The PDK used here is ASAP7 with modified .lib files: the timing, capacitance and power values were changed, while the .lef, .gds and wire RC files are unchanged. All results below are for the modified .lib, and differ from what the original PDK gives.

### config.mk
export PLATFORM = asap7
export DESIGN_NAME = if_stage
export DESIGN_NICKNAME = d
export VERILOG_FILES = /design/src/rtl/if_stage_pkg.sv /design/src/rtl/if_stage.sv
export SDC_FILE = /design/constraint.sdc
export NUM_CORES = 1
export LEC_CHECK = 0
export BC_NLDM_LIB_FILES = /design/modified/asap7sc7p5t_AO_RVT_FF_nldm_211120.lib /design/modified/asap7sc7p5t_INVBUF_RVT_FF_nldm_220122.lib /design/modified/asap7sc7p5t_OA_RVT_FF_nldm_211120.lib /design/modified/asap7sc7p5t_SIMPLE_RVT_FF_nldm_211120.lib /design/modified/asap7sc7p5t_SEQ_RVT_FF_nldm_220123.lib
export BUFFER_PORTS_ARGS = -buffer_cell BUFx4_ASAP7_75t_R
export CAP_MARGIN = 30
export CORE_ASPECT_RATIO = 0.6
export CORE_MARGIN = 1.2
export CORE_UTILIZATION = 35
export CORNER = BC
export CTS_CLUSTER_DIAMETER = 15
export DETAILED_ROUTE_END_ITERATION = 6
export PLACE_DENSITY = 0.58
export REMOVE_ABC_BUFFERS = 1
export SLEW_MARGIN = 5
export SYNTH_ARGS = -nofsm -noshare
export SYNTH_HDL_FRONTEND = slang
export SYNTH_SLANG_ARGS = --single-unit
### constraint.sdc
# times in ps, capacitances in fF
create_clock -name clk -period 530 [get_ports clk]
set_clock_uncertainty 10 [all_clocks]
set_input_delay 106 -clock clk [delete_from_list [all_inputs] [get_ports clk]]
set_output_delay 106 -clock clk [all_outputs]
set_load 3 [all_outputs]
### src/rtl/if_stage_pkg.sv
// -----------------------------------------------------------------------------
// if_stage_pkg
//   Shared definitions for the instruction fetch stage: reset PC default,
//   register-bus width type, fetch FSM state encoding and the helper that
//   picks one 32-bit instruction out of a 64-bit memory beat.
// -----------------------------------------------------------------------------
package if_stage_pkg;

  localparam int unsigned REG_BUS_W = 64;

  typedef logic [REG_BUS_W-1:0] reg_bus_t;

  localparam reg_bus_t PC_RESET_DEFAULT = 64'h0000_0000_8000_0000;

  typedef enum logic [1:0] {
    IF_ST_REQ   = 2'd0,  // request outstanding on the memory port
    IF_ST_WAIT  = 2'd1,  // request accepted, waiting for rvalid
    IF_ST_VALID = 2'd2   // instruction held for decode
  } if_state_e;

  // Memory returns an 8-byte aligned beat; pc[2] chooses the upper word.
  function automatic logic [31:0] select_word(input reg_bus_t rdata,
                                              input logic     upper);
    return upper ? rdata[63:32] : rdata[31:0];
  endfunction

endpackage

### src/rtl/if_stage.sv
// -----------------------------------------------------------------------------
// if_stage
//   Instruction fetch stage. Owns the PC, issues one fetch at a time to the
//   instruction memory (req/ready, then rvalid), selects the 32-bit word and
//   hands inst/inst_addr to decode with valid/ready. Execute redirects have
//   priority in every state; a fetch already in flight when a redirect lands
//   is marked killed and its response is dropped.
//
// Ports
//   clk, rst       clock, synchronous active-high reset
//   if_req         fetch request valid (high in REQ)
//   if_addr        fetch address, always the current pc
//   if_ready       memory accepts the request this cycle
//   if_rvalid      read data valid (only honoured in WAIT)
//   if_rdata       aligned 64-bit read data
//   redirect_ena   PC redirect strobe from execute
//   redirect_pc    redirect target (low two bits ignored)
//   inst_valid     inst/inst_addr valid to decode (high in VALID)
//   inst           fetched instruction
//   inst_addr      PC of inst
//   id_ready       decode consumes inst this cycle
// -----------------------------------------------------------------------------
module if_stage
  import if_stage_pkg::*;
#(
  parameter reg_bus_t PC_RESET = PC_RESET_DEFAULT
) (
  input  logic        clk,
  input  logic        rst,
  output logic        if_req,
  output reg_bus_t    if_addr,
  input  logic        if_ready,
  input  logic        if_rvalid,
  input  reg_bus_t    if_rdata,
  input  logic        redirect_ena,
  input  reg_bus_t    redirect_pc,
  output logic        inst_valid,
  output logic [31:0] inst,
  output reg_bus_t    inst_addr,
  input  logic        id_ready
);

  if_state_e state;
  if_state_e state_nxt;
  reg_bus_t  pc;
  logic      kill;

  logic accept;
  logic resp_take;
  logic unused_redirect_lsb;

  assign accept  = if_req & if_ready;
  assign if_addr = pc;

  // A response is consumed only when it belongs to the current pc: not
  // killed by an earlier redirect and not overtaken by one this cycle.
  assign resp_take = (state == IF_ST_WAIT) & if_rvalid & ~kill & ~redirect_ena;

  // Instructions are 4-byte aligned; the target's low bits are discarded.
  assign unused_redirect_lsb = ^redirect_pc[1:0];

  // ---------------------------------------------------------------------------
  // State register
  // ---------------------------------------------------------------------------
  // NOTE: sequential state uses non-blocking assignments so every register
  // samples the pre-edge values regardless of block ordering.
  always_ff @(posedge clk) begin
    if (rst) state <= IF_ST_REQ;
    else     state <= state_nxt;
  end

  // ---------------------------------------------------------------------------
  // Next-state logic
  // ---------------------------------------------------------------------------
  // NOTE: state_nxt gets a default before the case so no path leaves it
  // unassigned, which would otherwise infer a latch.
  always_comb begin
    state_nxt = state;
    case (state)
      IF_ST_REQ: begin
        if (accept) state_nxt = IF_ST_WAIT;
      end
      IF_ST_WAIT: begin
        if (if_rvalid) state_nxt = (kill || redirect_ena) ? IF_ST_REQ : IF_ST_VALID;
      end
      IF_ST_VALID: begin
        if (redirect_ena || id_ready) state_nxt = IF_ST_REQ;
      end
      default: state_nxt = IF_ST_REQ;
    endcase
  end

  // ---------------------------------------------------------------------------
  // Output decode
  // ---------------------------------------------------------------------------
  always_comb begin
    if_req     = (state == IF_ST_REQ);
    inst_valid = (state == IF_ST_VALID);
  end

  // ---------------------------------------------------------------------------
  // PC, kill flag and instruction holding register
  // ---------------------------------------------------------------------------
  always_ff @(posedge clk) begin
    if (rst) begin
      pc        <= PC_RESET;
      kill      <= 1'b0;
      inst      <= 32'h0;
      inst_addr <= '0;
    end else begin
      if (redirect_ena)   pc <= {redirect_pc[63:2], 2'b00};
      else if (resp_take) pc <= pc + 64'd4;

      // kill marks the single in-flight request as belonging to an old pc.
      case (state)
        IF_ST_REQ: begin
          if (accept) kill <= redirect_ena;
        end
        IF_ST_WAIT: begin
          if (if_rvalid)         kill <= 1'b0;
          else if (redirect_ena) kill <= 1'b1;
        end
        default: kill <= kill;
      endcase

      if (resp_take) begin
        inst      <= select_word(if_rdata, pc[2]);
        inst_addr <= pc;
      end
    end
  end

endmodule

### asap7_excerpts/config.mk
# Excerpt of asap7/config.mk
# A value set with ?= is a default, which the design's own settings replace.
export DONT_USE_CELLS          = *x1p*_ASAP7* *xp*_ASAP7*
export DONT_USE_CELLS          += SDF* ICG*
export PLACE_DENSITY ?= 0.60
export MIN_ROUTING_LAYER       ?= M2
export MIN_CLK_ROUTING_LAYER   ?= M4
export MAX_ROUTING_LAYER       ?= M7
### asap7_excerpts/tech.lef
# Excerpt of asap7/lef/asap7_tech_1x_201209.lef
LAYER M2
  TYPE ROUTING ;
  DIRECTION HORIZONTAL ;
  WIDTH 0.018 ;
  PITCH 0.045 0.036 ;
END M2
LAYER M3
  TYPE ROUTING ;
  DIRECTION VERTICAL ;
  PITCH 0.036 ;
  WIDTH 0.018 ;
END M3
LAYER M4
  TYPE ROUTING ;
  DIRECTION HORIZONTAL ;
  PITCH 0.048 ;
  WIDTH 0.024 ;
END M4
LAYER M5
  TYPE ROUTING ;
  DIRECTION VERTICAL ;
  PITCH 0.048 ;
  WIDTH 0.024 ;
END M5
LAYER M6
  TYPE ROUTING ;
  DIRECTION HORIZONTAL ;
  PITCH 0.064 ;
  WIDTH 0.032 ;
END M6
LAYER M7
  TYPE ROUTING ;
  DIRECTION VERTICAL ;
  PITCH 0.064 ;
  WIDTH 0.032 ;
  TYPE ROUTING ;
  DIRECTION VERTICAL ;
END M7
# Excerpt of asap7/lef/asap7sc7p5t_28_R_1x_220121a.lef
SITE asap7sc7p5t
  CLASS CORE ;
  SIZE 0.054 BY 0.270 ;
END asap7sc7p5t
### asap7_excerpts/setRC.tcl
# Excerpt of asap7/setRC.tcl
# Resistance in kohm and capacitance in fF, per um of wire. Final timing uses extracted values instead.
set_layer_rc -layer M2 -resistance 4.62311E-02 -capacitance 1.84542E-01
set_layer_rc -layer M3 -resistance 3.63251E-02 -capacitance 1.53955E-01
set_layer_rc -layer M4 -resistance 2.03083E-02 -capacitance 1.89434E-01
set_layer_rc -layer M5 -resistance 1.93005E-02 -capacitance 1.71593E-01
set_layer_rc -layer M6 -resistance 1.18619E-02 -capacitance 1.76146E-01
set_layer_rc -layer M7 -resistance 1.25311E-02 -capacitance 1.47030E-01
set_wire_rc -signal -resistance 3.23151E-02 -capacitance 1.73323E-01
set_wire_rc -clock -resistance 5.13971E-02 -capacitance 1.44549E-01
### asap7_excerpts/modified/cells.lib
/* modified .lib: these are not the original PDK's values */
/* An excerpt, not the whole library; the values are the modified ones that the flow read. It holds,
   for a selection of cell families, the type with the most total area after synthesis of the first
   run. Some cells of the worst setup path after layout of the first run are included. Some of that
   path's arcs have their delay table, with only the index points near the path's slews and loads.
   Further tables are examples, with their first few index points only. All files have the units and
   conditions of the first. Other cells, attributes and tables are omitted. */
/* /design/modified/asap7sc7p5t_AO_RVT_FF_nldm_211120.lib (modified) */
library (asap7sc7p5t_AO_RVT_FF_nldm_211120) {
  delay_model : table_lookup;
  capacitive_load_unit (1,ff);
  leakage_power_unit : "1pW";
  time_unit : "1ps";
  voltage_unit : "1V";
  input_threshold_pct_fall : 50;
  input_threshold_pct_rise : 50;
  nom_voltage : 0.77;
  output_threshold_pct_fall : 50;
  output_threshold_pct_rise : 50;
  slew_lower_threshold_pct_fall : 10;
  slew_lower_threshold_pct_rise : 10;
  slew_upper_threshold_pct_fall : 90;
  slew_upper_threshold_pct_rise : 90;
  lu_table_template (delay_template_7x7_x1) {
    variable_1 : input_net_transition;
    variable_2 : total_output_net_capacitance;
  }
  cell (AO21x1_ASAP7_75t_R) {
    area : 0.08748;
    leakage_power () {
      value : 71.3531;
    }
    pin (Y) {
      direction : output;
      function : "(A1 * A2) + (B)";
      timing () {
        related_pin : "A1";
        timing_sense : positive_unate;
        timing_type : combinational;
        cell_rise (delay_template_7x7_x1) {
          index_1 ("5, 10, 20");
          index_2 ("0.72, 1.44, 2.88");
          values ( \
            "23.2574, 27.5479, 35.2328", \
            "24.9134, 29.2109, 36.8856", \
            "27.6552, 32.0313, 39.7877" \
          );
        }
      }
    }
    pin (A1) {
      direction : input;
      capacitance : 0.899012;
      rise_capacitance : 0.899012;
      fall_capacitance : 0.886816;
    }
    pin (A2) {
      direction : input;
      capacitance : 0.919551;
      rise_capacitance : 0.919551;
      fall_capacitance : 0.919301;
    }
    pin (B) {
      direction : input;
      capacitance : 0.919971;
      rise_capacitance : 0.908886;
      fall_capacitance : 0.919971;
    }
  }
}
/* /design/modified/asap7sc7p5t_INVBUF_RVT_FF_nldm_220122.lib (modified) */
library (asap7sc7p5t_INVBUF_RVT_FF_nldm_211120) {
  lu_table_template (delay_template_7x7_x1) {
    variable_1 : input_net_transition;
    variable_2 : total_output_net_capacitance;
  }
  power_lut_template (power_template_7x7_x1) {
    variable_1 : input_transition_time;
    variable_2 : total_output_net_capacitance;
  }
  cell (BUFx2_ASAP7_75t_R) {
    area : 0.0729;
    leakage_power () {
      value : 60.885;
    }
    pin (Y) {
      direction : output;
      function : "A";
      timing () {
        related_pin : "A";
        timing_sense : positive_unate;
        timing_type : combinational;
        cell_rise (delay_template_7x7_x1) {
          index_1 ("5, 10");
          index_2 ("1.44, 2.88, 5.76");
          values ( \
            "16.1696, 19.0837, 24.2511", \
            "18.1125, 21.0192, 26.1897" \
          );
        }
      }
    }
    pin (A) {
      direction : input;
      capacitance : 0.773236;
      rise_capacitance : 0.773236;
      fall_capacitance : 0.772786;
    }
  }
  cell (INVx1_ASAP7_75t_R) {
    area : 0.04374;
    leakage_power () {
      value : 36.8563;
    }
    pin (Y) {
      direction : output;
      function : "!A";
      timing () {
        related_pin : "A";
        timing_sense : negative_unate;
        timing_type : combinational;
        cell_rise (delay_template_7x7_x1) {
          index_1 ("5, 10, 20");
          index_2 ("0.72, 1.44");
          values ( \
            "6.12619, 8.45559", \
            "7.86955, 10.4392", \
            "10.3367, 13.75" \
          );
        }
      }
      internal_power () {
        related_pin : "A";
        rise_power (power_template_7x7_x1) {
          index_1 ("5, 10, 20");
          index_2 ("0.72, 1.44");
          values ( \
            "0.188898, 0.194547", \
            "0.181876, 0.185276", \
            "0.184329, 0.185658" \
          );
        }
      }
    }
    pin (A) {
      direction : input;
      capacitance : 0.704227;
      rise_capacitance : 0.704188;
      fall_capacitance : 0.704227;
    }
  }
}
/* /design/modified/asap7sc7p5t_OA_RVT_FF_nldm_211120.lib (modified) */
library (asap7sc7p5t_OA_RVT_FF_nldm_211120) {
  lu_table_template (delay_template_7x7_x1) {
    variable_1 : input_net_transition;
    variable_2 : total_output_net_capacitance;
  }
  power_lut_template (power_template_7x7_x1) {
    variable_1 : input_transition_time;
    variable_2 : total_output_net_capacitance;
  }
  cell (OA211x2_ASAP7_75t_R) {
    area : 0.11664;
    leakage_power () {
      value : 74.7116;
    }
    pin (Y) {
      direction : output;
      function : "(A1 * B * C) + (A2 * B * C)";
      timing () {
        related_pin : "A2";
        timing_sense : positive_unate;
        timing_type : combinational;
        cell_fall (delay_template_7x7_x1) {
          index_1 ("40, 80, 160");
          index_2 ("1.44, 2.88, 5.76");
          values ( \
            "53.8655, 58.4807, 66.0378", \
            "67.9216, 72.8197, 80.7535", \
            "88.2498, 93.6003, 102.049" \
          );
        }
      }
      internal_power () {
        related_pin : "C";
        when : "(!A1 * A2 * B)";
        rise_power (power_template_7x7_x1) {
          index_1 ("5, 10");
          index_2 ("1.44, 2.88");
          values ( \
            "0.379737, 0.389665", \
            "0.376216, 0.385807" \
          );
        }
      }
    }
    pin (A1) {
      direction : input;
      capacitance : 0.606106;
      rise_capacitance : 0.601036;
      fall_capacitance : 0.606106;
    }
    pin (A2) {
      direction : input;
      capacitance : 0.638869;
      rise_capacitance : 0.638475;
      fall_capacitance : 0.638869;
    }
    pin (B) {
      direction : input;
      capacitance : 0.489459;
      rise_capacitance : 0.489459;
      fall_capacitance : 0.481926;
    }
    pin (C) {
      direction : input;
      capacitance : 0.500932;
      rise_capacitance : 0.500932;
      fall_capacitance : 0.491839;
    }
  }
  cell (OA31x2_ASAP7_75t_R) {
    area : 0.2187;
    pin (Y) {
      direction : output;
      function : "(A1 * B1) + (A2 * B1) + (A3 * B1)";
      timing () {
        related_pin : "A2";
        timing_sense : positive_unate;
        timing_type : combinational;
        cell_fall (delay_template_7x7_x1) {
          index_1 ("10, 20");
          index_2 ("1.44, 2.88, 5.76");
          values ( \
            "30.125, 34.3362, 41.3213", \
            "33.6822, 37.9132, 44.8821" \
          );
        }
      }
    }
    pin (A1) {
      direction : input;
      capacitance : 1.09408;
      rise_capacitance : 1.07378;
      fall_capacitance : 1.09408;
    }
    pin (A2) {
      direction : input;
      capacitance : 1.09891;
      rise_capacitance : 1.08108;
      fall_capacitance : 1.09891;
    }
    pin (A3) {
      direction : input;
      capacitance : 1.29773;
      rise_capacitance : 1.29773;
      fall_capacitance : 1.29595;
    }
    pin (B1) {
      direction : input;
      capacitance : 0.622904;
      rise_capacitance : 0.622904;
      fall_capacitance : 0.614477;
    }
  }
}
/* /design/modified/asap7sc7p5t_SIMPLE_RVT_FF_nldm_211120.lib (modified) */
library (asap7sc7p5t_SIMPLE_RVT_FF_nldm_250407) {
  lu_table_template (delay_template_7x7) {
    variable_1 : input_net_transition;
    variable_2 : total_output_net_capacitance;
  }
  cell (AND2x2_ASAP7_75t_R) {
    area : 0.08748;
    cell_leakage_power : 88.6478;
    leakage_power () {
      value : 88.6478;
    }
    pin (Y) {
      direction : output;
      function : "(A * B)";
      timing () {
        related_pin : "A";
        timing_sense : positive_unate;
        timing_type : combinational;
        cell_rise (delay_template_7x7) {
          index_1 ("5, 10");
          index_2 ("1.44, 2.88, 5.76");
          values ( \
            "19.3509, 22.6644, 28.3801", \
            "20.6426, 23.9529, 29.6611" \
          );
        }
      }
    }
    pin (A) {
      direction : input;
      capacitance : 0.780427;
      rise_capacitance : 0.780427;
      fall_capacitance : 0.764846;
    }
    pin (B) {
      direction : input;
      capacitance : 0.796275;
      rise_capacitance : 0.795072;
      fall_capacitance : 0.796275;
    }
  }
  cell (NAND2x1_ASAP7_75t_R) {
    area : 0.08748;
    cell_leakage_power : 75.2135;
    leakage_power () {
      value : 75.2135;
    }
    pin (Y) {
      direction : output;
      function : "(!A) + (!B)";
      timing () {
        related_pin : "A";
        timing_sense : negative_unate;
        timing_type : combinational;
        cell_rise (delay_template_7x7) {
          index_1 ("5, 10, 20");
          index_2 ("0.72, 1.44");
          values ( \
            "15.4323, 19.4168", \
            "18.694, 22.7023", \
            "24.4657, 29.2349" \
          );
        }
      }
    }
    pin (A) {
      direction : input;
      capacitance : 1.19767;
      rise_capacitance : 1.19767;
      fall_capacitance : 1.16029;
    }
    pin (B) {
      direction : input;
      capacitance : 1.19941;
      rise_capacitance : 1.19762;
      fall_capacitance : 1.19941;
    }
  }
  cell (NOR3x1_ASAP7_75t_R) {
    area : 0.16038;
    cell_leakage_power : 39.2742;
    leakage_power () {
      value : 39.2742;
    }
    pin (Y) {
      direction : output;
      function : "(!A * !B * !C)";
      timing () {
        related_pin : "A";
        timing_sense : negative_unate;
        timing_type : combinational;
        cell_rise (delay_template_7x7) {
          index_1 ("5, 10, 20");
          index_2 ("0.72, 1.44, 2.88");
          values ( \
            "7.33499, 9.59177, 13.9303", \
            "8.82472, 11.1117, 15.4625", \
            "10.7068, 13.7174, 18.7067" \
          );
        }
      }
    }
    pin (A) {
      direction : input;
      capacitance : 1.8658;
      rise_capacitance : 1.8658;
      fall_capacitance : 1.85968;
    }
    pin (B) {
      direction : input;
      capacitance : 1.81544;
      rise_capacitance : 1.75139;
      fall_capacitance : 1.81544;
    }
    pin (C) {
      direction : input;
      capacitance : 1.76436;
      rise_capacitance : 1.69334;
      fall_capacitance : 1.76436;
    }
  }
  cell (OR2x2_ASAP7_75t_R) {
    area : 0.08748;
    cell_leakage_power : 56.6035;
    leakage_power () {
      value : 56.6035;
    }
    pin (Y) {
      direction : output;
      function : "(A) + (B)";
    }
    pin (A) {
      direction : input;
      capacitance : 0.620049;
      rise_capacitance : 0.606432;
      fall_capacitance : 0.620049;
    }
    pin (B) {
      direction : input;
      capacitance : 0.617805;
      rise_capacitance : 0.617805;
      fall_capacitance : 0.617189;
    }
  }
  cell (OR3x1_ASAP7_75t_R) {
    area : 0.08748;
    pin (Y) {
      direction : output;
      function : "(A) + (B) + (C)";
      timing () {
        related_pin : "A";
        timing_sense : positive_unate;
        timing_type : combinational;
        cell_fall (delay_template_7x7) {
          index_1 ("80, 160, 320");
          index_2 ("5.76, 11.52, 23.04");
          values ( \
            "60.2562, 77.8598, 111.843", \
            "73.5166, 91.0364, 125.028", \
            "95.0739, 112.626, 146.465" \
          );
        }
      }
    }
    pin (A) {
      direction : input;
      capacitance : 0.705991;
      rise_capacitance : 0.705991;
      fall_capacitance : 0.704664;
    }
    pin (B) {
      direction : input;
      capacitance : 0.662242;
      rise_capacitance : 0.649577;
      fall_capacitance : 0.662242;
    }
    pin (C) {
      direction : input;
      capacitance : 0.697969;
      rise_capacitance : 0.683816;
      fall_capacitance : 0.697969;
    }
  }
  cell (OR4x1_ASAP7_75t_R) {
    area : 0.10206;
    pin (Y) {
      direction : output;
      function : "(A) + (B) + (C) + (D)";
      timing () {
        related_pin : "B";
        timing_sense : positive_unate;
        timing_type : combinational;
        cell_fall (delay_template_7x7) {
          index_1 ("40, 80, 160");
          index_2 ("5.76, 11.52, 23.04, 46.08");
          values ( \
            "58.5468, 76.3781, 110.343, 177.491", \
            "66.6385, 84.8432, 119.014, 186.207", \
            "80.14, 98.4245, 132.754, 200.356" \
          );
        }
      }
    }
    pin (A) {
      direction : input;
      capacitance : 0.709484;
      rise_capacitance : 0.709484;
      fall_capacitance : 0.70781;
    }
    pin (B) {
      direction : input;
      capacitance : 0.662737;
      rise_capacitance : 0.650316;
      fall_capacitance : 0.662737;
    }
    pin (C) {
      direction : input;
      capacitance : 0.661321;
      rise_capacitance : 0.647639;
      fall_capacitance : 0.661321;
    }
    pin (D) {
      direction : input;
      capacitance : 0.680878;
      rise_capacitance : 0.666004;
      fall_capacitance : 0.680878;
    }
  }
  cell (TIELOx1_ASAP7_75t_R) {
    area : 0.04374;
    cell_leakage_power : 1.56968;
    leakage_power () {
      value : 1.56968;
    }
    pin (L) {
      direction : output;
      function : "0";
    }
  }
  cell (XNOR2x2_ASAP7_75t_R) {
    area : 0.16038;
    cell_leakage_power : 101.881;
    leakage_power () {
      value : 101.881;
    }
    pin (Y) {
      direction : output;
      function : "(A * B) + (!A * !B)";
      timing () {
        related_pin : "A";
        timing_sense : non_unate;
        timing_type : combinational;
        cell_rise (delay_template_7x7) {
          index_1 ("5, 10, 20");
          index_2 ("1.44, 2.88");
          values ( \
            "36.2868, 40.2547", \
            "38.3087, 42.2861", \
            "41.8476, 45.8199" \
          );
        }
      }
    }
    pin (A) {
      direction : input;
      capacitance : 1.23375;
      rise_capacitance : 1.22645;
      fall_capacitance : 1.23375;
    }
    pin (B) {
      direction : input;
      capacitance : 1.15635;
      rise_capacitance : 1.15635;
      fall_capacitance : 1.04677;
    }
  }
}
/* /design/modified/asap7sc7p5t_SEQ_RVT_FF_nldm_220123.lib (modified) */
library (asap7sc7p5t_SEQ_RVT_FF_nldm_220123) {
  lu_table_template (delay_template_7x7) {
    variable_1 : input_net_transition;
    variable_2 : total_output_net_capacitance;
  }
  power_lut_template (passive_power_template_7x1) {
    variable_1 : input_transition_time;
  }
  cell (DFFHQNx1_ASAP7_75t_R) {
    area : 0.2916;
    leakage_power () {
      value : 123.572;
    }
    pin (QN) {
      direction : output;
      function : "IQN";
      timing () {
        related_pin : "CLK";
        timing_sense : non_unate;
        timing_type : rising_edge;
        cell_fall (delay_template_7x7) {
          index_1 ("10, 20, 40");
          index_2 ("2.88, 5.76");
          values ( \
            "66.7973, 80.5287", \
            "70.9976, 84.7335", \
            "77.0734, 90.8091" \
          );
        }
      }
    }
    pin (CLK) {
      direction : input;
      capacitance : 0.563771;
      rise_capacitance : 0.558845;
      fall_capacitance : 0.563771;
      internal_power () {
        when : "(!D * !QN)";
        fall_power (passive_power_template_7x1) {
          index_1 ("5, 10");
          values ( \
            "0.802932, 0.796451" \
          );
        }
      }
    }
    pin (D) {
      direction : input;
      capacitance : 0.671058;
      rise_capacitance : 0.671058;
      fall_capacitance : 0.668796;
    }
    ff (IQN,IQNN) {
      clocked_on : "CLK";
      next_state : "!D";
    }
  }
}
# results with the modified .lib
# ---- The excerpt's cells in the synthesized netlist of the first run
# cell_type count total_area_um2
set synth_cells_by_type {}
lappend synth_cells_by_type {DFFHQNx1 159 46.364}
lappend synth_cells_by_type {OA211x2 103 12.014}
lappend synth_cells_by_type {INVx1 171 7.480}
lappend synth_cells_by_type {AO21x1 63 5.511}
lappend synth_cells_by_type {BUFx2 75 5.468}
lappend synth_cells_by_type {NAND2x1 56 4.899}
lappend synth_cells_by_type {AND2x2 55 4.811}
lappend synth_cells_by_type {OR2x2 54 4.724}
lappend synth_cells_by_type {OA31x2 18 3.937}
lappend synth_cells_by_type {NOR3x1 23 3.689}
lappend synth_cells_by_type {OR4x1 36 3.674}
lappend synth_cells_by_type {OR3x1 39 3.412}
lappend synth_cells_by_type {XNOR2x2 2 0.321}
lappend synth_cells_by_type {TIELOx1 1 0.044}
lappend synth_cells_by_type {{other types (22)} 224 26.579}
lappend synth_cells_by_type {total 1079 132.926}

# ---- Worst setup path after layout of the first run, arc by arc
# With extracted wires. A load is pins plus wire; the timer also models wire resistance, so a delay can differ from the table's value at that load.
dict set report layout_path_start {
  path_type {register to register}
  launch_clock_arrival_ps 87.8
}
# cell_type pins edges input_wire_delay_ps input_slew_ps fanout load_fF arc_delay_ps t_out_ps
set layout_path_arcs {}
lappend layout_path_arcs {DFFHQNx1 {CLK to QN} {rise to fall} 0.0 15.6 4 4.17 75.1 162.9}
lappend layout_path_arcs {OR4x1 {B to Y} {fall to fall} 0.4 49.8 10 12.80 78.9 242.2}
lappend layout_path_arcs {OR4x1 {B to Y} {fall to fall} 3.5 94.5 9 15.98 98.2 344.0}
lappend layout_path_arcs {OR3x1 {A to Y} {fall to fall} 4.0 114.9 7 9.48 76.7 424.7}
lappend layout_path_arcs {OA211x2 {A2 to Y} {fall to fall} 0.9 69.1 1 1.16 63.1 488.8}
lappend layout_path_arcs {OA31x2 {A2 to Y} {fall to fall} 0.1 19.4 1 0.79 31.5 520.4}
dict set report layout_path_end {
  arrival_time_ps 520.5
  t_required_ps 598.9
  slack_ps 78.4
}

# results with the modified .lib
==> impl_metrics.toml, run 1 <==
[layout]
fillers = 1974
final_util_pct = 45.5
antenna_cells = 0
nNetsFinal = 1456
syn_to_final_growth_pct = 27.6
finalNonFillerCells = 1473
drive_above_1_share_pct = 47.0
fin_area_sq_um = 170
multi_input_area_sq_um = 72.4
regArea_sq_um = 46.4

[route]
wirelength_um = 4220
routed-wl-m4_um = 411
wl_per_cell_um = 2.86
via_per_inst = 7.74
ant_nets = 0
routed-via-count = 11400
drt_iter0_markers = 171
routed-wl-m3_um = 1710
wl_m2_um = 1830
drt-pass1-iter-count = 4
drc = 0

[floorplanning]
core_region_area_sq_um = 373
die_h_um = 17.5
core.rowCount = 55
start_util_pct = 35.6
die_w_um = 27.6
die-area_sq_um = 482
ios = 296

[synth]
dominantRegCellSynth = "DFFHQNx1"
synth_adder_area_share_pct = 0
yosys.area.top_type_share_pct = 34.9
synth_xor_xnor_area_share_pct = 0.241
synth_cell_types = 36
synthCells = 1079
avgSynthCellArea_sq_um = 0.123
synth_comb_area_leader = "compound AO/OA/AOI/OAI gates"
ys_seq_elements = 159
synth-compound-area-share_pct = 29.0
synth_area_leader_cell = "DFFHQNx1"
synth_warnings = 1
synthTopCellsByArea = "DFFHQNx1 35%, OA211x2 9.0%, INVx1 5.6%"
yosysSeqAreaShare_pct = 34.9
synth-async-reset-ratio_pct = 0
synthSimpleGateAreaFrac_pct = 25.2
synth_area_sq_um = 133

[cts]
cts_setup_buffers = 0
cts-htree-levels = 4
postCtsResizedCells = 0
root_buffer = "BUFx8"
cts.sinks = 159
cts_buffers = 17
clock_latency_ps = 90
cts_tree = "done"
path_clk_slew_ps = 16
cts_hold_buf = 0
cts_buffer_depth = 2

[critical_path]
startpoint_type = "register"
end_kind = "register"
critPathBufInv = 0
arrival_ps = 520
worstPathCellList = "OR4x1 > OR4x1 > OR3x1 > OA211x2 > OA31x2"
cp_slowest_cell = "OR4x1"
crit_fanout = 10
critical_path_class = "register to register"
critPathTopFamily = "simple AND/OR/NAND/NOR gates"
crit_required_ps = 599
cp_common_cell = "OR4x1"
slowest_delay_ps = 98

[placement]
gp_congestion = 0.564
port-buffer-count = 289
dp_cells = 1441
hpwlAfterDp_um = 3160
post_dp_cell_area_sq_um = 162
pre_cts_ws_ps = 79.7

[pwr]
power.leakage_nw = 84.7
irDropWorstVdd_v = 0.00469
p_per_area_nw_per_um2 = 9410

[sta]
rsz0062_at_grt = "false"
fmax_mhz = 2210
fin_crit_ps = 452
hold_viol = 0
fin_crit_sh_pct = 85.2
tightestPinTransition_ps = 178
timing.hold.ws_ps = 45.4
setup_slack_ps = 78.4
max-slew-margin-rel_pct = 44.5
setup_viol = 0
drv_slew = 0

[global_routing]
grt_pass1_vias = 10200
grt_pass1_wl_um = 6160
grt_max_degree = 85
grt-ovfl-total = 0
track_usage_pct = 10.4

[run_status]
status = "finished clean"

[flow_run]
drv_cap = 0

[hold_path]
min-delay-path-class = "primary input to register"
==> tightest hold or removal path, cell delays in order <==
cell and delay (ps):
BUFx4 23, OAI21x1 14, AND3x1 19
==> cell usage after synthesis (21+ instances only) <==
master    number
OR3x1         39
AND2x2        55
OR2x2         54
OA211x2      103
AOI211x1      21
AO32x1        36
INVx1        171
NOR2x1        32
NAND2x1       56
OR4x1         36
NOR3x1        23
DFFHQNx1     159
BUFx2         75
AO21x1        63
OA21x2        45
==> cell type report <==
| type | count | share of cell area (%) |
|---|---|---|
| Sequential cell | 159 | 27.3 |
| Tap cell | 138 | 2.37 |
| Clock buffer | 18 | 3.22 |
| Tie cell | 4 | 0.103 |
| Multi-Input combinational cell | 662 | 42.7 |
| Timing Repair Buffer | 307 | 18.7 |
| Clock inverter | 14 | 1.15 |
| Inverter | 171 | 4.44 |
==> per-layer routing <==
layer	part of all wire [%]	track usage, %
M2	43	25.8
M3	40	17.3
M4	9.7	4.14
M5	6.4	4.19
M6	0	0
M7	0	0
==> kinds of logic after synthesis <==
group / count (synthesis)
other: 1
buffers and inverters: 257
XOR/XNOR: 2
AND/OR/NAND/NOR: 343
flip-flops: 159
AO/OA/AOI/OAI: 317
==> through the flow <==
stage | total power [W] | setup TNS, ps
after floorplan | 0.000739 | -17878
after global placement | 0.000855 | 0
after detailed placement | 0.000856 | 0
after CTS | 0.00160 | 0
after global routing | 0.00163 | 0
final | 0.00160 | 0
==> placed cells by master, fill, tap and decap left out, types with 21 or more instances in the layout <==
master	n
INVx1	170
AND2x2	55
BUFx4	289
OR4x1	35
NAND2x1	56
OA211x2	103
OR2x2	54
OR3x1	39
DFFHQNx1	159
AOI211x1	21
AO21x1	63
NOR3x1	23
OA21x2	45
AO32x1	36
NOR2x1	32
==> registers in the layout, indices dropped and copies added, names as in the netlist <==
register and flops:
state 2, inst_addr 62, kill 1, if_addr 62, inst 32
==> where the power goes <==
group	leakage (nW)	internal [W]	switching, W
logic	58.4	0.000179	0.000108
registers	21.3	0.000526	0.0000264
clock network	4.99	0.000500	0.000256
total	84.7	0.00120	0.000390
==> final timing paths <==
kind	start	slack [ps]	cells past startpoint	endpoint
worst max-delay path	if_addr[3]	78	5	if_addr[37]
worst min-delay path	if_rvalid	45	3	state[0]
worst max register to register	if_addr[3]	78	5	if_addr[37]
worst min register to register	inst_addr[34]	66	1	inst_addr[34]
Power figures use the tool's default switching activity.
==> run 2, diff against run 1 <==
--- a/config.mk
+++ b/config.mk
@@ -5,6 +5,7 @@
 export SDC_FILE = /design/constraint.sdc
 export NUM_CORES = 1
 export LEC_CHECK = 0
+export ABC_AREA = 1
 export BC_NLDM_LIB_FILES = /design/modified/asap7sc7p5t_AO_RVT_FF_nldm_211120.lib /design/modified/asap7sc7p5t_INVBUF_RVT_FF_nldm_220122.lib /design/modified/asap7sc7p5t_OA_RVT_FF_nldm_211120.lib /design/modified/asap7sc7p5t_SIMPLE_RVT_FF_nldm_211120.lib /design/modified/asap7sc7p5t_SEQ_RVT_FF_nldm_220123.lib
 export BUFFER_PORTS_ARGS = -buffer_cell BUFx4_ASAP7_75t_R
 export CAP_MARGIN = 30
@@ -14,8 +15,10 @@
 export CORNER = BC
 export CTS_CLUSTER_DIAMETER = 15
 export DETAILED_ROUTE_END_ITERATION = 6
-export PLACE_DENSITY = 0.58
+export PLACE_DENSITY = 0.57
 export REMOVE_ABC_BUFFERS = 1
+export SETUP_SLACK_MARGIN = 10.0
+export SKIP_LAST_GASP = 1
 export SLEW_MARGIN = 5
 export SYNTH_ARGS = -nofsm -noshare
 export SYNTH_HDL_FRONTEND = slang
# results with the modified .lib
==> run 2 against run 1 <==
  * Non-clock buffer count grew 1
  * Routed wire length increased by 3.0%
  * Design area is 9.0% higher
  * Combinational power is 12% higher
  * Critical path depth fell by 2
  * Final cell count up 16%
  * Sequential share of layout area down 2.3 points
  * Synthesized cell count up 19%
  * Critical endpoint is now if_addr[2]
  * Largest power group unchanged
==> impl_metrics.toml, run 2 <==
[route]
routed-wl-m3_um = 1680
wl_m2_um = 1920
wirelength_um = 4350
drt_iter0_markers = 202
via_per_inst = 6.87
routed-wl-m4_um = 434
ant_nets = 0
drt-pass1-iter-count = 4
routed-via-count = 11700
wl_per_cell_um = 2.55
drc = 0

[cts]
cts_hold_buf = 0
cts_buffers = 17
cts_buffer_depth = 2
cts-htree-levels = 4
root_buffer = "BUFx8"
cts_tree = "done"
postCtsResizedCells = 0
cts.sinks = 159
cts_setup_buffers = 0
clock_latency_ps = 89
path_clk_slew_ps = 15

[layout]
final_cell_mix = "289 x BUFx4, 225 x NOR2x1, 214 x INVx1, 158 x DFFHQNx1, 117 x NAND2x1"
final_common_cell = "BUFx4"
finalNonFillerCells = 1704
nNetsFinal = 1679
regArea_sq_um = 46.4
antenna_cells = 0
final_util_pct = 44.7
fillers = 2200
drive_above_1_share_pct = 35.0
syn_to_final_growth_pct = 25.8
multi_input_area_sq_um = 85.7

[sta]
fin_crit_sh_pct = 86.4
hold_viol = 0
setup_viol = 0
tightestPinTransition_ps = 184
rsz0062_at_grt = "false"
max-slew-margin-rel_pct = 42.5
fin_crit_ps = 458
fmax_mhz = 2180
drv_slew = 0
timing.hold.ws_ps = 41.8

[synth]
yosys.area.top_type_share_pct = 31.6
synth_cell_types = 31
synth_warnings = 1
synth-async-reset-ratio_pct = 0
ys_seq_elements = 159
yosysMostFrequentCell = "NOR2x1"
synth_area_leader_cell = "DFFHQNx1"
synth_area_sq_um = 147
dominantRegCellSynth = "DFFHQNx1"
synthTopCellsByArea = "DFFHQNx1 32%, NOR2x1 13%, NOR3x1 7.0%"
avgSynthCellArea_sq_um = 0.114
yosysSeqAreaShare_pct = 31.6
ys_top_cells_by_count = "226 x NOR2x1, 215 x INVx1, 159 x DFFHQNx1"
synthCells = 1285

[critical_path]
startpoint_type = "register"
arrival_ps = 342
crit_required_ps = 414
critical_path_class = "register to output port"
end_kind = "output port"
crit_fanout = 35

[run_status]
status = "finished clean"

[placement]
gp_congestion = 0.574
port-buffer-count = 289
hpwlAfterDp_um = 3410
dp_cells = 1672

[pwr]
power.leakage_nw = 94.7
irDropWorstVdd_v = 0.00441
finalPower_w = 0.00166
p_per_area_nw_per_um2 = 9000

[global_routing]
grt_pass1_vias = 10900
track_usage_pct = 9.83
grt_max_degree = 55
grt-ovfl-total = 0
grt_pass1_wl_um = 6390

[floorplanning]
die_w_um = 28.9
core_region_area_sq_um = 414
start_util_pct = 35.5
core.rowCount = 58
ios = 296
die_h_um = 18.3
die-area_sq_um = 527

[hold_path]
min-delay-path-class = "primary input to register"

[flow_run]
drv_cap = 0
==> run 2: worst paths after layout <==
path	cells after the start	end	start	slack (ps)
hold reg to reg	1	inst_addr[55]	inst_addr[55]	72
hold / removal	2	if_addr[40]	rst	42
setup / recovery	3	if_addr[2]	if_addr[2]	72
setup reg to reg	6	inst_addr[63]	state[1]	104
==> run 2: logic make-up after synthesis <==
group,Yosys count,share of synthesized area (%)
compound gates,277,21.2
xor+xnor,2,0.218
other cells,1,0.0298
buf+inv,288,10.2
flops,159,31.6
simple gates,558,36.9
==> run 2: per-stage QoR <==
step | worst slack [ps] | TNS [ps] | instance area [sq um]
floorplan | -1081 | -146632 | 142
global placement | 93.6 | 0 | 178
detailed placement | 92.2 | 0 | 178
CTS | 74.2 | 0 | 185
global route | 64.2 | 0 | 185
finish | 72.2 | 0 | 185
==> run 2: layout make-up <==
type	count	share of cell area [%]
tap	146	2.30
clock inverter	10	0.599
sequential	159	25.1
inverter	218	5.24
tie	4	0.0946
clock buffer	22	3.30
timing repair buffer	308	17.0
multi-input combinational	837	46.4
==> run 2: report_power, final <==
group | internal [W] | switching [W] | leakage [nW]
sequential | 0.000530 | 0.0000239 | 21.3
combinational | 0.000178 | 0.000145 | 68.4
clock | 0.000540 | 0.000246 | 5.02
==> run 2: critical path, cell delays in order (launching register included) <==
cell and delay (ps):
DFFHQNx2 77, BUFx3 46, INVx2 61, BUFx4 44
==> run 2: metal layers <==
layer,vias to the layer above,share of wire [%],GRT usage (%)
M3,667,39,15.6
M1,4607,-,-
M2,6178,44,23.8
M7,-,0,0
M6,0,0,0
M4,251,10,4.95
M5,2,7.2,4.65
==> run 3, diff against run 2 <==
--- a/config.mk
+++ b/config.mk
@@ -5,17 +5,16 @@
 export SDC_FILE = /design/constraint.sdc
 export NUM_CORES = 1
 export LEC_CHECK = 0
-export ABC_AREA = 1
 export BC_NLDM_LIB_FILES = /design/modified/asap7sc7p5t_AO_RVT_FF_nldm_211120.lib /design/modified/asap7sc7p5t_INVBUF_RVT_FF_nldm_220122.lib /design/modified/asap7sc7p5t_OA_RVT_FF_nldm_211120.lib /design/modified/asap7sc7p5t_SIMPLE_RVT_FF_nldm_211120.lib /design/modified/asap7sc7p5t_SEQ_RVT_FF_nldm_220123.lib
 export BUFFER_PORTS_ARGS = -buffer_cell BUFx4_ASAP7_75t_R
 export CAP_MARGIN = 30
-export CORE_ASPECT_RATIO = 0.6
+export CORE_ASPECT_RATIO = 1.2
 export CORE_MARGIN = 1.2
 export CORE_UTILIZATION = 35
 export CORNER = BC
 export CTS_CLUSTER_DIAMETER = 15
 export DETAILED_ROUTE_END_ITERATION = 6
-export PLACE_DENSITY = 0.57
+export PLACE_DENSITY = 0.58
 export REMOVE_ABC_BUFFERS = 1
 export SETUP_SLACK_MARGIN = 10.0
 export SKIP_LAST_GASP = 1
# results with the modified .lib
==> run 3 against run 2 <==
  * Core utilization grew 0.32 points
  * Routed wire length shrank 8.5%
  * Non-clock buffer count grew 2
  * Die area shrank 9.0%
  * Clock power shrank 27%
  * Sequential share of layout area grew 2.5 points
  * Critical path type is now register to register
==> impl_metrics.toml, run 3 (synthesis results as in run 1) <==
[critical_path]
reg2reg_depth = 6
startpoint_type = "register"
rr_endpoint = "if_addr[10]"
r2r_slack_ps = 97
end_kind = "register"
crit_fanout = 48
critical_path_class = "register to register"
arrival_ps = 502
crit_required_ps = 598
timing.rr.start = "state[1]"

[floorplanning]
core_region_area_sq_um = 373
ios = 296
die_h_um = 23.7
start_util_pct = 35.6
die_w_um = 20.2
core.rowCount = 78
die-area_sq_um = 479

[layout]
multi_input_area_sq_um = 72.4
final_cell_mix = "290 x BUFx4, 170 x INVx1, 159 x DFFHQNx1, 103 x OA211x2, 63 x AO21x1"
final_common_cell = "BUFx4"
finalNonFillerCells = 1494
nNetsFinal = 1459
fillers = 1967
antenna_cells = 0
syn_to_final_growth_pct = 26.4
regArea_sq_um = 46.4
final_util_pct = 45.0
drive_above_1_share_pct = 47.2

[global_routing]
grt-ovfl-total = 0
grt_pass1_vias = 9993
track_usage_pct = 9.80
grt_max_degree = 79
grt_pass1_wl_um = 5850

[cts]
clock_latency_ps = 94
cts-htree-levels = 4
cts_tree = "done"
cts.sinks = 159
cts_buffer_depth = 2
postCtsResizedCells = 0
cts_setup_buffers = 0
root_buffer = "BUFx4"
cts_hold_buf = 0
cts_buffers = 17
path_clk_slew_ps = 19

[route]
drt-pass1-iter-count = 4
wl_m2_um = 1500
drc = 0
routed-wl-m3_um = 1830
routed-via-count = 11000
routed-wl-m4_um = 412
drt_iter0_markers = 227
ant_nets = 0
wl_per_cell_um = 2.66
wirelength_um = 3980
via_per_inst = 7.37

[sta]
fin_crit_ps = 433
setup_slack_ps = 96.6
fin_crit_sh_pct = 81.8
rsz0062_at_grt = "false"
max-slew-margin-rel_pct = 32.4
hold_viol = 0
tns_ps = 0
setup_viol = 0
fmax_mhz = 2310
drv_slew = 0
tightestPinTransition_ps = 216

[pwr]
power.leakage_nw = 83.2
finalPower_w = 0.00141
irDropWorstVdd_v = 0.00281
p_per_area_nw_per_um2 = 8390

[hold_path]
min_from = "redirect_ena"
min-delay-path-class = "primary input to register"
min_path_cells = 3
min_to = "state[1]"

[flow_run]
drv_cap = 0

[run_status]
status = "finished clean"

[placement]
pre_cts_ws_ps = 97.8
hpwlAfterDp_um = 2970
dp_cells = 1462
gp_congestion = 0.564
port-buffer-count = 289
-- run 3: area by class of cell --
type / instances / share of cell area (%)
tap: 156 / 2.71
tie: 4 / 0.104
timing repair buffer: 310 / 19.0
clock inverter: 11 / 0.599
sequential: 159 / 27.6
inverter: 171 / 4.48
multi-input combinational: 662 / 43.1
clock buffer: 21 / 2.42
-- run 3: how the worst max path moves through the flow --
stage	from	endpoint	slack [ps]	cells past startpoint
after global placement	if_addr[9]	if_addr[37]	99	5
after detailed placement	if_addr[9]	if_addr[37]	98	5
after global routing	if_addr[9]	if_addr[37]	89	5
after floorplan	state[1]	if_addr[36]	-208	5
final	state[1]	if_addr[10]	97	6
after CTS	if_addr[9]	if_addr[37]	102	5
-- run 3: critical path: stages (launching register included) --
cell      delay, ps
DFFHQNx1        105
NAND2x1          41
OR4x2            56
BUFx6f           31
AO21x1           73
AOI21x1          27
OA21x2           38
-- run 3: report_power, final --
group          switching (W)  internal [W]
sequential         0.0000263      0.000524
clock               0.000216      0.000358
combinational       0.000106      0.000179
total               0.000349       0.00106
-- run 3: through the flow --
stage | instance area (sq um) | hold WS, ps
after detailed placement | 163 | 64.2
after global routing | 168 | 30.6
after floorplan | 126 | 61.5
after CTS | 168 | 31.8
final | 168 | 35.2
after global placement | 163 | 64.9
-- run 3: layer usage --
metal  track usage, %  vias to the layer above  share of wire, %
M1                  -                     4249                 -
M2               21.4                     5880                38
M3               18.7                      694                46
M4               4.03                      193                10
M5               3.99                        0               5.9
M6                  0                        0                 0
M7                  0                        -                 0
